`config.mk`:
```
export PLATFORM = ihp-sg13g2
export DESIGN_NAME = hsv_core_decode_fifo
export DESIGN_NICKNAME = d
export VERILOG_FILES = /design/src/rtl/hsv_core_decode_fifo_pkg.sv /design/src/rtl/hsv_core_decode_fifo.sv
export SDC_FILE = /design/constraint.sdc
export NUM_CORES = 1
export LEC_CHECK = 0
export BUFFER_PORTS_ARGS = -buffer_cell sg13g2_buf_1
export CORE_MARGIN = 20
export CORE_UTILIZATION = 58
export CTS_CLUSTER_DIAMETER = 50
export DETAILED_ROUTE_END_ITERATION = 8
export PLACE_DENSITY = 0.82
export SLEW_MARGIN = 25
export SYNTH_ARGS = -nofsm -noshare
export SYNTH_HDL_FRONTEND = slang
export SYNTH_SLANG_ARGS = --single-unit
```
`constraint.sdc`:
```
create_clock -name clk_core -period 1.47 [get_ports clk_core]
set_clock_uncertainty 0.2 [all_clocks]
set_input_delay 0.0735 -clock clk_core [delete_from_list [all_inputs] [get_ports clk_core]]
set_output_delay 0.0735 -clock clk_core [all_outputs]
set_load 0.02 [all_outputs]
```
`src/rtl/hsv_core_decode_fifo_pkg.sv`:
```
// Shared helpers for the decode-to-issue buffer.
package hsv_core_decode_fifo_pkg;

  function automatic bit is_pow2(input int value);
    return (value > 0) && ((value & (value - 1)) == 0);
  endfunction

endpackage

```
`src/rtl/hsv_core_decode_fifo.sv`:
```
// Decode-to-issue ring buffer with valid/ready on both sides, flush handshake
// and an optional trap lock that stops enqueue once a trap packet is buffered.
module hsv_core_decode_fifo
  import hsv_core_decode_fifo_pkg::*;
#(
  parameter int WIDTH     = 64,
  parameter int DEPTH     = 4,
  parameter int TRAP_LOCK = 1
) (
  input  logic                       clk_core,
  input  logic                       rst_core,
  input  logic                       flush_req,
  output logic                       flush_ack,
  input  logic                       valid_i,
  output logic                       ready_o,
  input  logic [WIDTH-1:0]           in_data,
  input  logic                       in_trap,
  output logic                       valid_o,
  input  logic                       ready_i,
  output logic [WIDTH-1:0]           out_data,
  output logic                       out_trap,
  output logic [$clog2(DEPTH+1)-1:0] count,
  output logic                       trap_pending
);

  localparam int PTR_W = $clog2(DEPTH);
  localparam int CNT_W = $clog2(DEPTH+1);
  localparam logic [CNT_W-1:0] CNT_FULL = CNT_W'(DEPTH);
  localparam logic             LOCK_EN  = (TRAP_LOCK != 0);

  generate
    if (!is_pow2(DEPTH) || DEPTH < 2) begin : g_depth_check
      $error("hsv_core_decode_fifo: DEPTH must be a power of two >= 2");
    end
  endgenerate

  logic [WIDTH:0]     mem [DEPTH];
  logic [PTR_W-1:0]   wr_ptr_q;
  logic [PTR_W-1:0]   rd_ptr_q;
  logic [CNT_W-1:0]   count_q;
  logic [CNT_W-1:0]   count_d;
  logic               trap_pending_q;
  logic               flush_ack_q;
  logic               push;
  logic               pop;

  // Handshake outputs depend on registered state only.
  assign ready_o      = (count_q != CNT_FULL) & ~(LOCK_EN & trap_pending_q);
  assign valid_o      = (count_q != '0);
  assign push         = valid_i & ready_o;
  assign pop          = valid_o & ready_i;
  assign out_data     = mem[rd_ptr_q][WIDTH-1:0];
  assign out_trap     = mem[rd_ptr_q][WIDTH];
  assign count        = count_q;
  assign trap_pending = trap_pending_q;
  assign flush_ack    = flush_ack_q;

  always_comb begin
    count_d = count_q;
    case ({push, pop})
      2'b10:   count_d = count_q + 1'b1;
      2'b01:   count_d = count_q - 1'b1;
      default: count_d = count_q;
    endcase
  end

  // Control state: reset beats flush, flush beats push/pop.
  always_ff @(posedge clk_core) begin
    if (rst_core) begin
      wr_ptr_q       <= '0;
      rd_ptr_q       <= '0;
      count_q        <= '0;
      trap_pending_q <= 1'b0;
      flush_ack_q    <= 1'b1;
    end else begin
      flush_ack_q <= flush_req;
      if (flush_req) begin
        wr_ptr_q       <= '0;
        rd_ptr_q       <= '0;
        count_q        <= '0;
        trap_pending_q <= 1'b0;
      end else begin
        if (push) wr_ptr_q <= wr_ptr_q + 1'b1;
        if (pop)  rd_ptr_q <= rd_ptr_q + 1'b1;
        count_q <= count_d;
        if (push && in_trap) trap_pending_q <= 1'b1;
      end
    end
  end

  // Storage is not reset; stale entries are hidden by count.
  always_ff @(posedge clk_core) begin
    if (push && !flush_req) mem[wr_ptr_q] <= {in_trap, in_data};
  end

endmodule

```
After elaboration in Yosys (flattened, before gate mapping)

Memories as Yosys holds them, arrays and structs flattened. A register that Yosys moved wholly into a read port is not among the register bits.
Index checks and enable logic that the tools add are counted.

Register bits after elaboration: 9
RAM bits: 260
Bits of input ports: 70
Output and inout bits: 72
Logic and storage cells: 28
Memories: 1

Memory list:

| name | depth | bits a word | read ports | clocked after Yosys merged registers in | write ports | line                       | text |
|---|---|---|---|---|---|---|---|
| mem  | 4     | 65          | 1          | 1                                       | 1           | hsv_core_decode_fifo.sv:37 | `logic [WIDTH:0] mem [DEPTH];` |

Add/subtract/negate cells: 4
Equal/unequal tests: 3
Mux-type cells: 5
Bitwise gates (word level): 4
Reductions and logical operators: 6

Operator list:

| kind                                                                | count |
|---|---|
| 3-bit case mux with 2 select lines                                  | 1 |
| 2-bit by 1-bit adder with 2-bit output (second input constant)      | 2 |
| 2-bit two-way mux                                                   | 2 |
| 3-bit by 1-bit adder with 3-bit output (second input constant)      | 1 |
| 1-bit bitwise AND                                                   | 3 |
| 3-bit != test (second input constant)                               | 1 |
| 3-bit nonzero test                                                  | 1 |
| 3-bit by 1-bit subtractor with 3-bit output (second input constant) | 1 |
| 2-bit by 1-bit == test with 1-bit output (second input constant)    | 1 |
| 2-bit == test (second input constant)                               | 1 |
| 1-bit logical AND                                                   | 2 |
| 1-bit two-way mux                                                   | 2 |
| 2-bit nonzero test                                                  | 1 |
| 2-bit OR reduction                                                  | 1 |
| 1-bit logical NOT                                                   | 1 |
| 1-bit NOT                                                           | 1 |

Logic depth before layout (Yosys ltp)

Gate-level depths: netlist (run 1).

Word-level depth: 6
Depth in mapped cells: 8
Mapped depth without buffers: 4

Least setup slack after synthesis (run 1)

OpenSTA, ideal clock, no wires.

Path type: register to register
Start point: reg trap_pending_q, in the netlist trap_pending
End point: mem mem[3][14] (netlist bit)
Library setup time: 0.118 ns
Data arrival time: 1.089 ns
Required time: 1.152 ns
Setup slack: 0.063 ns
Cell stages (with the launch flop): 9
Buffers on the path: 4
Clock period less this slack: 1.407 ns
Cell sequence: dfrbpq_1 -> nand2b_2 -> a21o_1 -> buf_4 -> or4_1 -> buf_4 -> buf_16 -> buf_16 -> mux2_1

Word-level cells in the longest chain between the ends: 6

RTL lines:

| item                                    | line                       | text |
|---|---|---|
| start, declared                         | hsv_core_decode_fifo.sv:42 | `logic trap_pending_q;` |
| start signal, assigned                  | hsv_core_decode_fifo.sv:73 | `trap_pending_q <= 1'b0;` |
| start signal, assigned                  | hsv_core_decode_fifo.sv:81 | `trap_pending_q <= 1'b0;` |
| start signal, assigned                  | hsv_core_decode_fifo.sv:86 | `if (push && in_trap) trap_pending_q <= 1'b1;` |
| 1-bit NOT                               | hsv_core_decode_fifo.sv:48 | `assign ready_o = (count_q != CNT_FULL) & ~(LOCK_EN & trap_pending_q);` |
| 1-bit bitwise AND                       | hsv_core_decode_fifo.sv:48 |  |
| 1-bit bitwise AND                       | hsv_core_decode_fifo.sv:50 | `assign push = valid_i & ready_o;` |
| 1-bit logical AND                       | hsv_core_decode_fifo.sv:93 | `if (push && !flush_req) mem[wr_ptr_q] <= {in_trap, in_data};` |
| 1-bit two-way mux                       | hsv_core_decode_fifo.sv:93 |  |
| 1-bit two-way mux (implied by the code) | hsv_core_decode_fifo.sv:93 |  |
| end, declared                           | hsv_core_decode_fifo.sv:37 |  |

No other way between the ends.

Worst setup path after layout (run 1)

Start point: reg trap_pending_q, in the netlist trap_pending
End point: mem mem[0][4] (netlist bit)

The elaborated chain is that of the path after synthesis.

==> results of run 1 <==
stage by stage:
stage,util,total power [uW],hold WS (ns)
floorplan,-,13100,-0.00692
global placement,0.681,13600,0.107
detailed placement,0.681,13700,0.107
CTS,0.777,20900,-0.186
global route,0.790,21500,0.0674
finish,0.790,21000,0.0360
power groups by stage:
stage	logic (uW)	registers [uW]	clock network (uW)
floorplan	1330	11800	0
global placement	1730	11900	0
detailed placement	1760	11900	0
CTS	1920	11900	7110
global route	2190	12000	7380
finish	2020	11900	7090
layer usage:
metal | GRT usage | up-vias
Metal5 | 0 | -
Metal4 | 0 | 2
Metal3 | 0.143 | 77
Metal2 | 0.233 | 3212
Metal1 | - | 3789
repair_timing:
action                     in CTS  in global routing
pin swaps                       0                  0
gates cloned                    0                  0
hold endpoints to repair      271                  4
setup buffers                   4                 11
hold buffers                   68                  1
gates resized for setup        19                 65
setup endpoints to repair      79                261
area by class of cell:
cell class | count | area (um^2) | area share
clock inverter | 15 | 94.3 | 0.00326
timing repair buffer | 313 | 3780 | 0.131
multi-input combinational | 366 | 7640 | 0.264
tie | 271 | 1970 | 0.0679
inverter | 3 | 16.3 | 0.000564
sequential | 271 | 13300 | 0.458
clock buffer | 54 | 2190 | 0.0755
cell families (layout without fill, tap and decap cells):
group,after synthesis,count (layout),synth area share
flops,271,271,0.607
xor+xnor,4,4,0.00266
buf+inv,53,385,0.0430
mux,325,325,0.329
compound gates,10,10,0.00448
other cells,1,271,0.000332
simple gates,27,27,0.0130
Yosys cell counts:
cell type  count  area, um^2
tiehi          1        7.26
mux2_1       260        4720
nand3_1        3        27.2
buf_1         14         102
buf_16         6         272
nor2b_1        3        27.2
nand2b_2       1        14.5
dfrbpq_1     271       13300
buf_8         18         425
buf_2          9        81.6
or3_1          1        12.7
nor4_1         1        10.9
and3_1         1        12.7
nand2_1        3        21.8
inv_1          3        16.3
buf_4          3        43.5
nor4_2         3        65.3
nor2_1         8        58.1
a21o_1         2        25.4
xnor2_1        2        29.0
nand2b_1       1        9.07
or4_1          1        14.5
mux4_1        65        2480
o21ai_1        2        18.1
xor2_1         2        29.0
a21oi_1        6        54.4
or2_1          1        9.07
state kept, by name (all words and copies together) (netlist names), named ones only:
name          flops
mem             260
rd_ptr_q          2
trap_pending      1
wr_ptr_q          2
count             3
flush_ack         1
worst paths after layout:
check                     to  cells past startpoint
setup / recovery   mem[0][4]                      7
hold / removal      count[0]                      6
hold reg to reg   mem[2][63]                      1
setup reg to reg   mem[0][4]                      7
worst max-delay path: stages (launching register included):
cell and delay, ns:
dfrbpq_1 0.17, nand2b_2 0.11, a21o_2 0.17, nor4_2 0.21, buf_2 0.15, buf_8 0.09, buf_1 0.08, mux2_1 0.16
==> flow_summary_export.csv, run 1 <==
group,metric,value,unit
status,outcome,"finished with violations",
status,violations,"negative setup slack",
layout,layout_commonest_cell,"tiehi",
timing,rsz0062_at_grt,"true",
timing,hold_viol_final,0,
logic_synthesis,syn_inst,691,
route,drc,0,
power_and_ir_drop,clockPowerShare,0.338,
power_and_ir_drop,switching_share,0.169,
power_and_ir_drop,p_seq_frac,0.566,
floorplan,dieHeight,234,um
route,metal3_wirelength,16.5,mm
logic_synthesis,syn_area,21900,um^2
floorplan,start_util,0.596,
logic_synthesis,seq_area_frac_synth,0.607,
global_routing,grt_use_total,0.0914,
setup_path,crit_required,1.45,ns
logic_synthesis,yosys_warnings,1,
placement,dp.cells,1140,
timing,layout_min_cycle_time,1.47,ns
setup_path,worstSetupStartpoint,"trap_pending",
power_and_ir_drop,power_density,725,nW/um^2
timing,setup_viol,2,
logic_synthesis,synth_area_per_cell,31.6,um^2
power_and_ir_drop,peakVddDrop,0.00877,V
route,ant_nets,0,
placement,place_congestion,0.525,
floorplan,die-area,54800,um^2
timing,fmax,678,MHz
layout,fillerInstances,1182,
global_routing,grt.overflow.total,0,
timing,slew_viol_final,0,
floorplan,taps,0,
placement,io_buffers,141,
setup_path,path_max_fanout,8,
route,highest_layer,"Metal5",
logic_synthesis,post_synth_num_cell_types,27,
global_routing,grt_antenna_before_repair,0,
floorplan,io_pins,142,
layout,design_area,29000,um^2
clocking,cts_buffers,48,
route,avgRoutedWirePerCell,30.2,um
layout,fin_cells,1293,
power_and_ir_drop,p_leak,0.762,uW
setup_path,reg2reg_from,"trap_pending",
clocking,clk_pin_slew,0.03,ns
timing,fin_ws,-0.00453,ns
timing,setup_tns,-0.00542,ns
clocking,clock_sinks,271,
floorplan,core_area,36700,um^2
global_routing,grt_pass1_vias,7934,
logic_synthesis,synth_seq_cells,271,
layout,drive_gt1_frac,0.131,
placement,dpl-instance-area,25000,um^2
clocking,cts_tree,"built",
floorplan,die_w,234,um
layout,area.growth.synth_to_final,32.6,%
hold_path,hold_class,"in2reg",
timing,worstMarginPinSlew,0.247,ns
timing,drv_fanout,0,
clocking,clockBufferDepth,3,
setup_path,cp.arrival,1.46,ns
route,wl_metal4,557,um
setup_path,crit_path_end_kind,"flip-flop",
clocking,root_buffer,"buf_8",
timing,finalCritPeriodShare,1.00,
floorplan,rows,50,
placement,place_ws,0.0103,ns
layout,layout_common_cells,"tiehi, dfrbpq_1, mux2_1",
power_and_ir_drop,power.switching,3560,uW
route,metal2_length,21.9,mm
setup_path,startpoint_type,"flip-flop",
power_and_ir_drop,intPower,17400,uW
layout,nets,1344,
route,drt_iter0_markers,323,
placement,detailed_place_hpwl,26.9,mm
setup_path,path_class,"reg2reg",
timing,maxSlewHeadroom,0.902,
clocking,h-tree-depth,3,
power_and_ir_drop,combPwrFrac,0.096,
setup_path,r2r_setup_slack,-0.005,ns
global_routing,grt_pass1_wl,58.0,mm
route,drt_first_pass_iters,4,
global_routing,grt_max_degree,9,
route,totalWireLength,39.0,mm
clocking,insertion_delay,0.30,ns
run,cap_violations,0,
hold_path,hold_start,"valid_i",
layout,diodes,0,
route,vias_per_cell,5.48,
route,dr_total_vias,7080,
Power figures use the tool's default switching activity.
==> run 2, diff against run 1 <==
--- a/config.mk
+++ b/config.mk
@@ -7,11 +7,12 @@
 export LEC_CHECK = 0
 export BUFFER_PORTS_ARGS = -buffer_cell sg13g2_buf_1
 export CORE_MARGIN = 20
-export CORE_UTILIZATION = 58
+export CORE_UTILIZATION = 60
 export CTS_CLUSTER_DIAMETER = 50
 export DETAILED_ROUTE_END_ITERATION = 8
-export PLACE_DENSITY = 0.82
+export PLACE_DENSITY = 0.85
 export SLEW_MARGIN = 25
 export SYNTH_ARGS = -nofsm -noshare
 export SYNTH_HDL_FRONTEND = slang
 export SYNTH_SLANG_ARGS = --single-unit
+export TNS_END_PERCENT = 10
==> constraint.sdc (replaced) <==
create_clock -name clk_core -period 1.7 [get_ports clk_core]
set_clock_uncertainty 0.2 [all_clocks]
set_input_delay 0.085 -clock clk_core [delete_from_list [all_inputs] [get_ports clk_core]]
set_output_delay 0.085 -clock clk_core [all_outputs]
set_load 0.02 [all_outputs]
==> flow_summary_export.csv, run 2 (synthesis results as in run 1) <==
group,metric,value,unit
layout,multiInputGateArea,7630,um^2
global_routing,grt_pass1_vias,7890,
setup_path,slowest_delay,0.21,ns
timing,maxSlewHeadroom,0.909,
timing,fmax,621,MHz
status,outcome,"complete, no violations",
clocking,h-tree-depth,3,
layout,fillerInstances,1154,
clocking,root_buffer,"buf_8",
setup_path,cp_cell_sequence,"nand2b_2 > a21o_2 > nor4_2 > buf_4 > buf_2 > mux2_1",
layout,seq_area,13300,um^2
floorplan,die-area,53300,um^2
floorplan,io_pins,142,
route,drt_iter0_markers,292,
layout,drive_gt1_frac,0.0900,
layout,area.growth.synth_to_final,28.7,%
placement,place_congestion,0.538,
route,avgRoutedWirePerCell,29.7,um
route,ant_nets,0,
clocking,cts_tree,"built",
route,drt_first_pass_iters,4,
floorplan,die_w,231,um
global_routing,grt_util_metal4,0.000651,
floorplan,taps,0,
layout,largest_reg_flops,260,
timing,setup_tns,0,ns
clocking,cts_buffers,46,
timing,slew_viol_final,0,
floorplan,start_util,0.619,
global_routing,grt.overflow.total,0,
timing,drv_fanout,0,
clocking,clk_pin_slew,0.03,ns
power_and_ir_drop,power_density,630,nW/um^2
floorplan,dieHeight,231,um
global_routing,metal2_usage,0.237,
layout,nets,1321,
setup_path,crit_required,1.68,ns
clocking,clock_sinks,271,
setup_path,path_class,"reg2reg",
route,drc,0,
timing,rsz0062_at_grt,"false",
power_and_ir_drop,p_leak,0.700,uW
clocking,clockBufferDepth,3,
setup_path,cpMaxStageDelayCell,"mux2_1",
timing,hold_viol_final,0,
timing,setup_viol,0,
timing,worstMarginPinSlew,0.228,ns
global_routing,grt_pass1_wl,57.8,mm
power_and_ir_drop,peakVddDrop,0.00677,V
setup_path,cp.arrival,1.59,ns
hold_path,hold_class,"in2reg",
route,totalWireLength,37.6,mm
layout,layout_commonest_cell,"tiehi",
setup_path,path_max_fanout,8,
global_routing,grt_antenna_before_repair,0,
layout,registers.top_by_ff_count,"mem",
clocking,insertion_delay,0.30,ns
global_routing,grt_max_degree,9,
global_routing,top_usage_layer,"Metal2",
run,cap_violations,0,
global_routing,grt_use_total,0.0926,
setup_path,crit_path_end_kind,"flip-flop",
timing,finalCritPeriodShare,0.947,
placement,io_buffers,141,
layout,layout_common_cells,"tiehi, dfrbpq_1, mux2_1",
global_routing,metal3_usage,0.143,
timing,layout_min_cycle_time,1.61,ns
layout,diodes,0,
floorplan,core_area,35300,um^2
floorplan,rows,49,
placement,detailed_place_hpwl,27.6,mm
route,vias_per_cell,5.44,
route,dr_total_vias,6896,
layout,fin_util,0.797,
setup_path,startpoint_type,"flip-flop",
-- run 2: path summary, 6_finish.rpt --
kind	from	end	slack [ns]	cells past startpoint
worst max-delay path	trap_pending	mem[2][44]	0.09	6
worst min-delay path	flush_req	mem[0][50]	0.08	4
worst min register to register	trap_pending	trap_pending	0.11	2
worst max register to register	trap_pending	mem[2][44]	0.09	6
-- run 2: metal layers --
metal	part of all wire	wire length, um
Metal2	0.57	21300
Metal3	0.42	15800
Metal4	0.015	565
Metal5	0	0
-- run 2: per-stage QoR --
step                      cell area [um^2]  hold WS (ns)  setup slack, ns  instances  total power (uW)
final                                28100        0.0844           0.0895       1267             17700
after floorplan                      23800       0.00458            0.293        961             11300
after detailed placement             24800        0.0999           0.0718       1133             11900
after CTS                            28100        0.0597          0.00966       1267             17700
after global routing                 28100        0.0839          0.00117       1267             18200
after global placement               24800        0.0958            0.115       1133             11800
-- run 2: report_power, final --
group          total [uW]  switching (uW)  internal (uW)
Sequential          10300             363           9910
Clock                5800            1930           3870
Combinational        1650             689            965
Total               17700            2980          14700
-- run 2: area by class of cell --
| cell class | instances | share of cell area |
|---|---|---|
| clock buffers | 50 | 0.0729 |
| clock inverters | 14 | 0.00323 |
| repair buffers | 292 | 0.110 |
| multi-input cells | 366 | 0.271 |
| inverters | 3 | 0.000581 |
| tie cells | 271 | 0.0699 |
| flip-flops and latches | 271 | 0.472 |
-- run 2: worst max-delay path, delay by kind of cell, from the launching register on --
kind / cells / cell delay [ns]
AOI/OAI and AO/OA: 1 / 0.20
buffers and inverters: 2 / 0.37
DFF: 1 / 0.19
muxes: 1 / 0.21
and+or+nand+nor: 2 / 0.33
-- run 2: what timing repair did --
action | 4_1_cts | 5_1_grt
hold endpoints to repair | 271 | 0
hold buffers | 70 | 0
setup buffers | 0 | 0
endpoints found under the setup margin | 0 | 56
resized for setup | 0 | 7
